<file path="src/rtl/i2s_rx_deser.sv">
// i2s_rx_deser: slave I2S receiver, MSB-first with one-bit delay, emits L/R pairs plus valid/err pulses.
module i2s_rx_deser #(
  parameter int MAXW = 32
) (
  input  logic            clk,
  input  logic            rst_n,
  input  logic            en_i,
  input  logic            frame_32_i,
  input  logic            ws_i,
  input  logic            sd_i,
  output logic [MAXW-1:0] data_l_o,
  output logic [MAXW-1:0] data_r_o,
  output logic            valid_o,
  output logic            err_o
);
  typedef enum logic {SYNC, RUN} state_t;
  state_t      state_q, state_d;
  logic        ws_q, n32_q, n32_d, have_left_q, have_left_d;
  logic        valid_q, valid_d, err_q, err_d;
  logic [5:0]  cnt_q, cnt_d, nm1;
  logic [31:0] word_q, word_d, hold_q, hold_d, dl_q, dl_d, dr_q, dr_d, cap;
  logic        bnd;
  always_comb begin
    bnd = ws_i != ws_q;
    nm1 = n32_q ? 6'd31 : 6'd15;
    cap = word_q;
    if (cnt_q <= nm1) cap[5'(nm1 - cnt_q)] = sd_i;
    state_d     = state_q;
    cnt_d       = bnd ? 6'd0 : (cnt_q == 6'd63 ? cnt_q : cnt_q + 6'd1);
    n32_d       = bnd ? frame_32_i : n32_q;
    word_d      = word_q;
    hold_d      = hold_q;
    have_left_d = have_left_q;
    dl_d        = dl_q;
    dr_d        = dr_q;
    valid_d     = 1'b0;
    err_d       = 1'b0;
    if (!en_i) begin
      state_d = SYNC;
    end else if (state_q == SYNC) begin
      if (bnd) begin
        state_d     = RUN;
        have_left_d = 1'b0;
        word_d      = '0;
      end
    end else begin
      // the boundary-edge bit is the LSB of the word that is ending
      word_d = bnd ? '0 : cap;
      if (bnd) begin
        err_d = cnt_q != nm1;
        if (!ws_q) begin
          hold_d      = cap;
          have_left_d = 1'b1;
        end else begin
          have_left_d = 1'b0;
          valid_d     = have_left_q;
          dl_d        = have_left_q ? hold_q : dl_q;
          dr_d        = have_left_q ? cap : dr_q;
        end
      end
    end
  end
  always_ff @(posedge clk or negedge rst_n) begin
    if (!rst_n) begin
      state_q     <= SYNC;
      ws_q        <= 1'b1;
      cnt_q       <= '0;
      n32_q       <= 1'b1;
      word_q      <= '0;
      hold_q      <= '0;
      have_left_q <= 1'b0;
      dl_q        <= '0;
      dr_q        <= '0;
      valid_q     <= 1'b0;
      err_q       <= 1'b0;
    end else begin
      state_q     <= state_d;
      ws_q        <= ws_i;
      cnt_q       <= cnt_d;
      n32_q       <= n32_d;
      word_q      <= word_d;
      hold_q      <= hold_d;
      have_left_q <= have_left_d;
      dl_q        <= dl_d;
      dr_q        <= dr_d;
      valid_q     <= valid_d;
      err_q       <= err_d;
    end
  end
  assign data_l_o = MAXW'(dl_q);
  assign data_r_o = MAXW'(dr_q);
  assign valid_o  = valid_q;
  assign err_o    = err_q;
endmodule

</file>
<file path="config.mk">
export PLATFORM = asap7
export DESIGN_NAME = i2s_rx_deser
export DESIGN_NICKNAME = d
export VERILOG_FILES = /design/src/rtl/i2s_rx_deser.sv
export SDC_FILE = /design/constraint.sdc
export NUM_CORES = 1
export LEC_CHECK = 0
export ABC_AREA = 1
export BUFFER_PORTS_ARGS = -buffer_cell BUFx2_ASAP7_75t_R
export CAP_MARGIN = 20
export CORE_AREA = 1 1 14.2 14.4
export CORNER = TC
export CTS_BUF_LIST = BUFx4_ASAP7_75t_R
export CTS_CLUSTER_SIZE = 10
export DETAILED_ROUTE_END_ITERATION = 12
export DIE_AREA = 0 0 15.2 15.4
export HOLD_SLACK_MARGIN = 5.0
export PLACE_DENSITY = 0.91
export SETUP_SLACK_MARGIN = 5.0
export SLEW_MARGIN = 20
export SYNTH_ARGS = -nofsm -noshare
export SYNTH_HDL_FRONTEND = slang
export SYNTH_SLANG_ARGS = --single-unit
</file>
<file path="constraint.sdc">
# times in ps, capacitances in fF
create_clock -name clk -period 320 [get_ports clk]
set_clock_uncertainty 20 [all_clocks]
set_input_delay 48 -clock clk [delete_from_list [all_inputs] [get_ports clk]]
set_output_delay 48 -clock clk [all_outputs]
set_load 2 [all_outputs]
</file>
-- Yosys cells after proc, flatten, opt, wreduce, memory -nomap -nowiden
Index checks and enable logic that the tools add are counted.
- bits in registers: 140
- input port bits: 6
- word-level logic and storage cells: 51
- $add $sub $neg: 2
- $lt $le $gt $ge: 3
- equal/unequal tests: 4
- mux-type cells: 24
- bitwise operators: 1
- reduce and logical (&&, ||, !) cells: 6
- operators with widths (cell ; count):
    2-to-1 mux 32 bit ; 4
    bitwise mux 32 bit ; 1
    2-to-1 mux 1 bit ; 15
    2-to-1 mux 6 bit ; 2
    adder 6 x 1 -> 6 bit, second input constant ; 1
    == test 6 bit, second input constant ; 1
    less-or-equal comparator 6 x 5 -> 1 bit ; 1
    < comparator 5 x 6 -> 1 bit, second input constant ; 1
    != test 6 x 5 -> 1 bit ; 1
    demux 1 bit (select 5 bit) ; 1
    >= comparator 5 x 1 -> 1 bit, second input constant ; 1
    2-to-1 mux 5 bit ; 1
    AND reduction 5 bit ; 1
    subtractor 5 bit ; 1
    AND reduction 2 bit ; 2
    AND reduction 4 bit ; 1
    != test 2 bit, second input constant ; 1
    nonzero test 2 bit ; 1
    logical AND 1 bit ; 1
    != test 1 bit ; 1
    NOT 1 bit ; 1

-- Longest topological paths before layout
- depth after elaboration: 10
- mapped depth: 8

-- Worst setup path before layout
No wires, ideal clock.
- path type: reg-to-reg
- start point: reg cnt_q[4]
- end point: reg word_q[17]
- library setup time: 24.5 ps
- arrival: 238.0 ps
- required time: 275.5 ps
- setup slack: 37.5 ps
- cell stages (with the launch flop): 8
- period minus slack after synthesis: 282.5 ps
- cell sequence: DFFASRHQNx1 > INVx2 > AOI21x1 > NAND2x2 > NOR2x1 > NAND2x1 > OAI21x1 > OAI21x1
- longest elaborated chain between the ends: 9
- elaborated cells on any way between the ends: 11
- those cells by class: add/sub (1); order compare (3); mux (6); reduce/logical (1)
- ends and longest elaborated chain (item ; RTL line ; RTL):
    start: declaration ; 20 ; logic [5:0] cnt_q, cnt_d, nm1;
    start signal: assignment ; 79 ; cnt_q <= cnt_d;
    subtractor 5 bit ; 27 ; if (cnt_q <= nm1) cap[5'(nm1 - cnt_q)] = sd_i;
    < comparator 5 x 6 -> 1 bit (implied by the code) / >= comparator 5 x 1 -> 1 bit (equally long branches) ; 27 ;
    logical AND 1 bit (implied by the code) ; 27 ;
    2-to-1 mux 1 bit (implied by the code) ; 27 ;
    demux 1 bit (select 5 bit) ; 27 ;
    bitwise mux 32 bit ; 27 ;
    2-to-1 mux 32 bit * ; 27 ;
    2-to-1 mux 32 bit * ; 48 ; word_d = bnd ? '0 : cap;
    2-to-1 mux 32 bit * ; 40 ; end else if (state_q == SYNC) begin
    end signal: assignment ; 81 ; word_q <= word_d;
    end: declaration ; 21 ; logic [31:0] word_q, word_d, hold_q, hold_d, dl_q, dl_d, dr_q, dr_d, cap;
Mark *: on every way between the ends. The rest lies on a longest branch, timed or not.
A chain may end at the register's enable or synchronous reset.

-- Final worst setup path
- start point: reg cnt_q[5]
- end point: reg hold_q[7]
- longest elaborated chain between the ends: 2
- ends and longest elaborated chain (item ; RTL line ; RTL):
    less-or-equal comparator 6 x 5 -> 1 bit ; 27 ;
    2-to-1 mux 32 bit ; 27 ;
    end signal: assignment ; 82 ; hold_q <= hold_d;
    end: declaration ; 21 ;
No other way between the ends.

==> impl_metrics.tcl <==
set metrics [dict create \
    status "finished clean" \
    dp_slack_ps 14.7 \
    p_int_mw 0.810 \
    slowest_delay_ps 69 \
    grt.total_usage_pct 9.89 \
    netlist.area_leader.share_pct 50.6 \
    timing.fmax_mhz 3300 \
    start_kind "register" \
    synth_area_leaders "DFFASRHQNx1 (51%), OAI21x1 (8.6%), NOR2x1 (7.7%), AOI21x1 (6.4%), NAND2x1 (6.3%)" \
    drc_errors 0 \
    io_buffer_count 71 \
    switching_share_pct 36.4 \
    dp_cells 1019 \
    avgSynthCellArea_um2 0.147 \
    cts_sinks 140 \
    finalPower_mw 1.27 \
    rows 49 \
    p_sw_mw 0.464 \
    vdd_drop_max_mv 3.41 \
    start_util_pct 60.5 \
    dr.pass1.iters 4 \
    drive_gt1_share_pct 21.2 \
    r2r_end "hold_q[7]" \
    wire_per_inst_um 1.69 \
    holdPathEnd "word_q[0]" \
    grt_pass1_wl_um 3030 \
    r2r-start "cnt_q[5]" \
    path_class "register to register" \
    p_per_area_nw_per_um2 10300 \
    rsz0062_at_grt "false" \
    combPwrFrac_pct 32.0 \
    p_seq_share_pct 44.2 \
    cp-end-kind "register" \
    tns_ps 0 \
    r2r_slack_ps 17 \
    cts.clk_slew.worst_paths_ps 23 \
    grt-ovfl-total 0 \
    final_nets 961 \
    ys_seq_area_share_pct 50.6 \
    critPathMaxFanout 8 \
    ant_nets 0 \
    grt_pass1_vias 6318 \
    dpl_cell_area_um2 120 \
    layout_min_cycle_time_ps 303 \
    timing.final.ws_setup_ps 16.6 \
    area_growth_syn_to_layout_pct 17.7 \
    p_leak_nw 84.5 \
    slew_violations 0 \
    ctsRootBufferMaster "BUFx4" \
    die_x_um 15.2 \
    postRouteWirelength_um 1810 \
    ys_types 28 \
    crit_slowest_cell "DFFASRHQNx1" \
    hold_depth 4 \
    fin_cells 1066 \
    syn_area_um2 105 \
    postSynthCellCount 712 \
    clk_latency_ps 77 \
    htree_num_levels 4 \
    num_io_pins 72 \
    ys_ff_latch 140 \
    tightest_slew_ps 163 \
    synth.largest_area_cell "DFFASRHQNx1" \
    r2r_cells 7 \
    hp-start "sd_i" \
    core_area_um2 174 \
    worstHoldPathType "input pin to register" \
    cp-startpoint "cnt_q[5]" \
    hold_violations 0 \
    grt_max_degree 50 \
    numCtsBuffers 17 \
    yosys_warnings 1 \
    p_clk_share_pct 23.8 \
    maxCapViolCount 0 \
    vias 6770 \
    first_iter_violations 186 \
    cp.arrival_ps 350 \
    crit_chain "INVx1 -> AOI21x1 -> NAND2x1 -> BUFx3 -> OR3x1 -> NAND2x1 -> AOI21x1" \
    setup_viol 0 \
    cts_tree "done" \
    drt-vias-per-instance 6.35 \
    dpl.hpwl_um 1340 \
    antenna_cells 0 \
    die_h_um 15.4 \
    slew_headroom_pct 49.0 \
    cts_buffer_depth 2 \
    whs_ps 14.2 \
    gp_congestion 0.591 \
    required_ps 366 \
    final_core_util_pct 71.1 \
    design_area_um2 123 \
    dieArea_um2 234 \
    timing.final.crit_share_pct 94.8 \
]
==> how the worst max path moves through the flow <==
stage	end	slack (ps)	cells after the start
after floorplan	word_q[17]	37	7
after global placement	hold_q[23]	23	7
after detailed placement	word_q[15]	15	7
after CTS	word_q[15]	15	7
after global routing	data_r_o[19]	8	7
final	hold_q[7]	17	7
==> registers in the layout (all words and copies together) (netlist names) <==
signal and cells:
ws_q 1, valid_o 1, data_l_o 32, hold_q 32, n32_q 1, data_r_o 32, cnt_q 6, err_o 1
have_left_q 1, word_q 32, state_q 1
==> area by class of cell <==
class                   count  area, um^2
clock buffers              21        2.14
clock inverters            11       0.685
fillers                   870        50.1
inverters                 117        5.31
multi-input cells         420        43.2
flip-flops and latches    140        53.1
well taps                  98        2.86
tie cells                 140        6.12
repair buffers            119        10.1
==> routing by layer <==
metal	share of wire [%]	global-route usage, %	wire, um	vias to the layer above
M2	35	22.7	623	3735
M3	53	20.5	955	424
M4	9.9	2.66	178	56
M5	2.7	2.68	49	0
M6	0	0	0	0
M1	-	-	-	2555
M7	0	0	0	-
==> cells by family after synthesis <==
family | synth area share (%)
xor gates and xnor gates | 0.611
AOI/OAI and AO/OA | 18.8
other | 0.0417
DFF | 50.6
buffers and inverters | 8.20
and+or+nand+nor | 21.7
==> critical path: cells and delay by family, from the launching register on <==
family                 cells  cell delay, ps
AOI/OAI and AO/OA          2              52
buffers and inverters      2              58
DFF                        1              69
and+or+nand+nor            3              90
==> cells in the mapped netlist <==
cell type      n
AND2x2         5
INVx2          5
AO21x1        39
NOR2x2         2
NAND2x2        4
OR2x2         23
INVx1        109
OR4x1          1
NOR3x1        12
BUFx2         13
NAND3x1       12
XOR2x2         3
BUFx6f         8
NOR2x1        92
BUFx3         11
OA21x2         6
INVx4          1
AND3x1         3
AOI21x1       58
NAND2x1       76
BUFx4f         2
AND2x4         1
DFFASRHQNx1  140
XNOR2x2        1
INVx3          2
TIEHIx1        1
OR3x1          5
OAI21x1       77
==> timing repair <==
item	in CTS	in global routing
setup buffers	0	0
hold buffers	14	1
resized for setup	0	1
setup endpoints to repair	0	6
hold endpoints to repair	41	1
==> cells in the final DEF, fill, tap and decap left out, types with 3 or more instances in the layout <==
cell,instances
AND2x2,5
BUFx3,23
OR2x2,23
INVx2,14
INVx3,5
AOI21x1,58
NOR2x1,92
NAND2x2,4
NAND2x1,76
AND3x1,3
OAI21x1,77
BUFx2,85
NOR3x1,12
NAND3x1,12
AO21x1,39
DFFASRHQNx1,140
BUFx6f,9
XOR2x2,3
BUFx4,22
OR3x1,5
INVx1,108
OA21x2,6
TIEHIx1,140
==> power by group through the flow <==
stage          clock network, mW  registers [mW]  logic, mW
5_1_grt                    0.323           0.568      0.431
3_3_place_gp                   0           0.573      0.398
2_1_floorplan                  0           0.569      0.302
6_report                   0.304           0.563      0.407
3_5_place_dp                   0           0.575      0.404
4_1_cts                    0.307           0.564      0.409
Note: power is estimated with default switching activity, not from simulation.
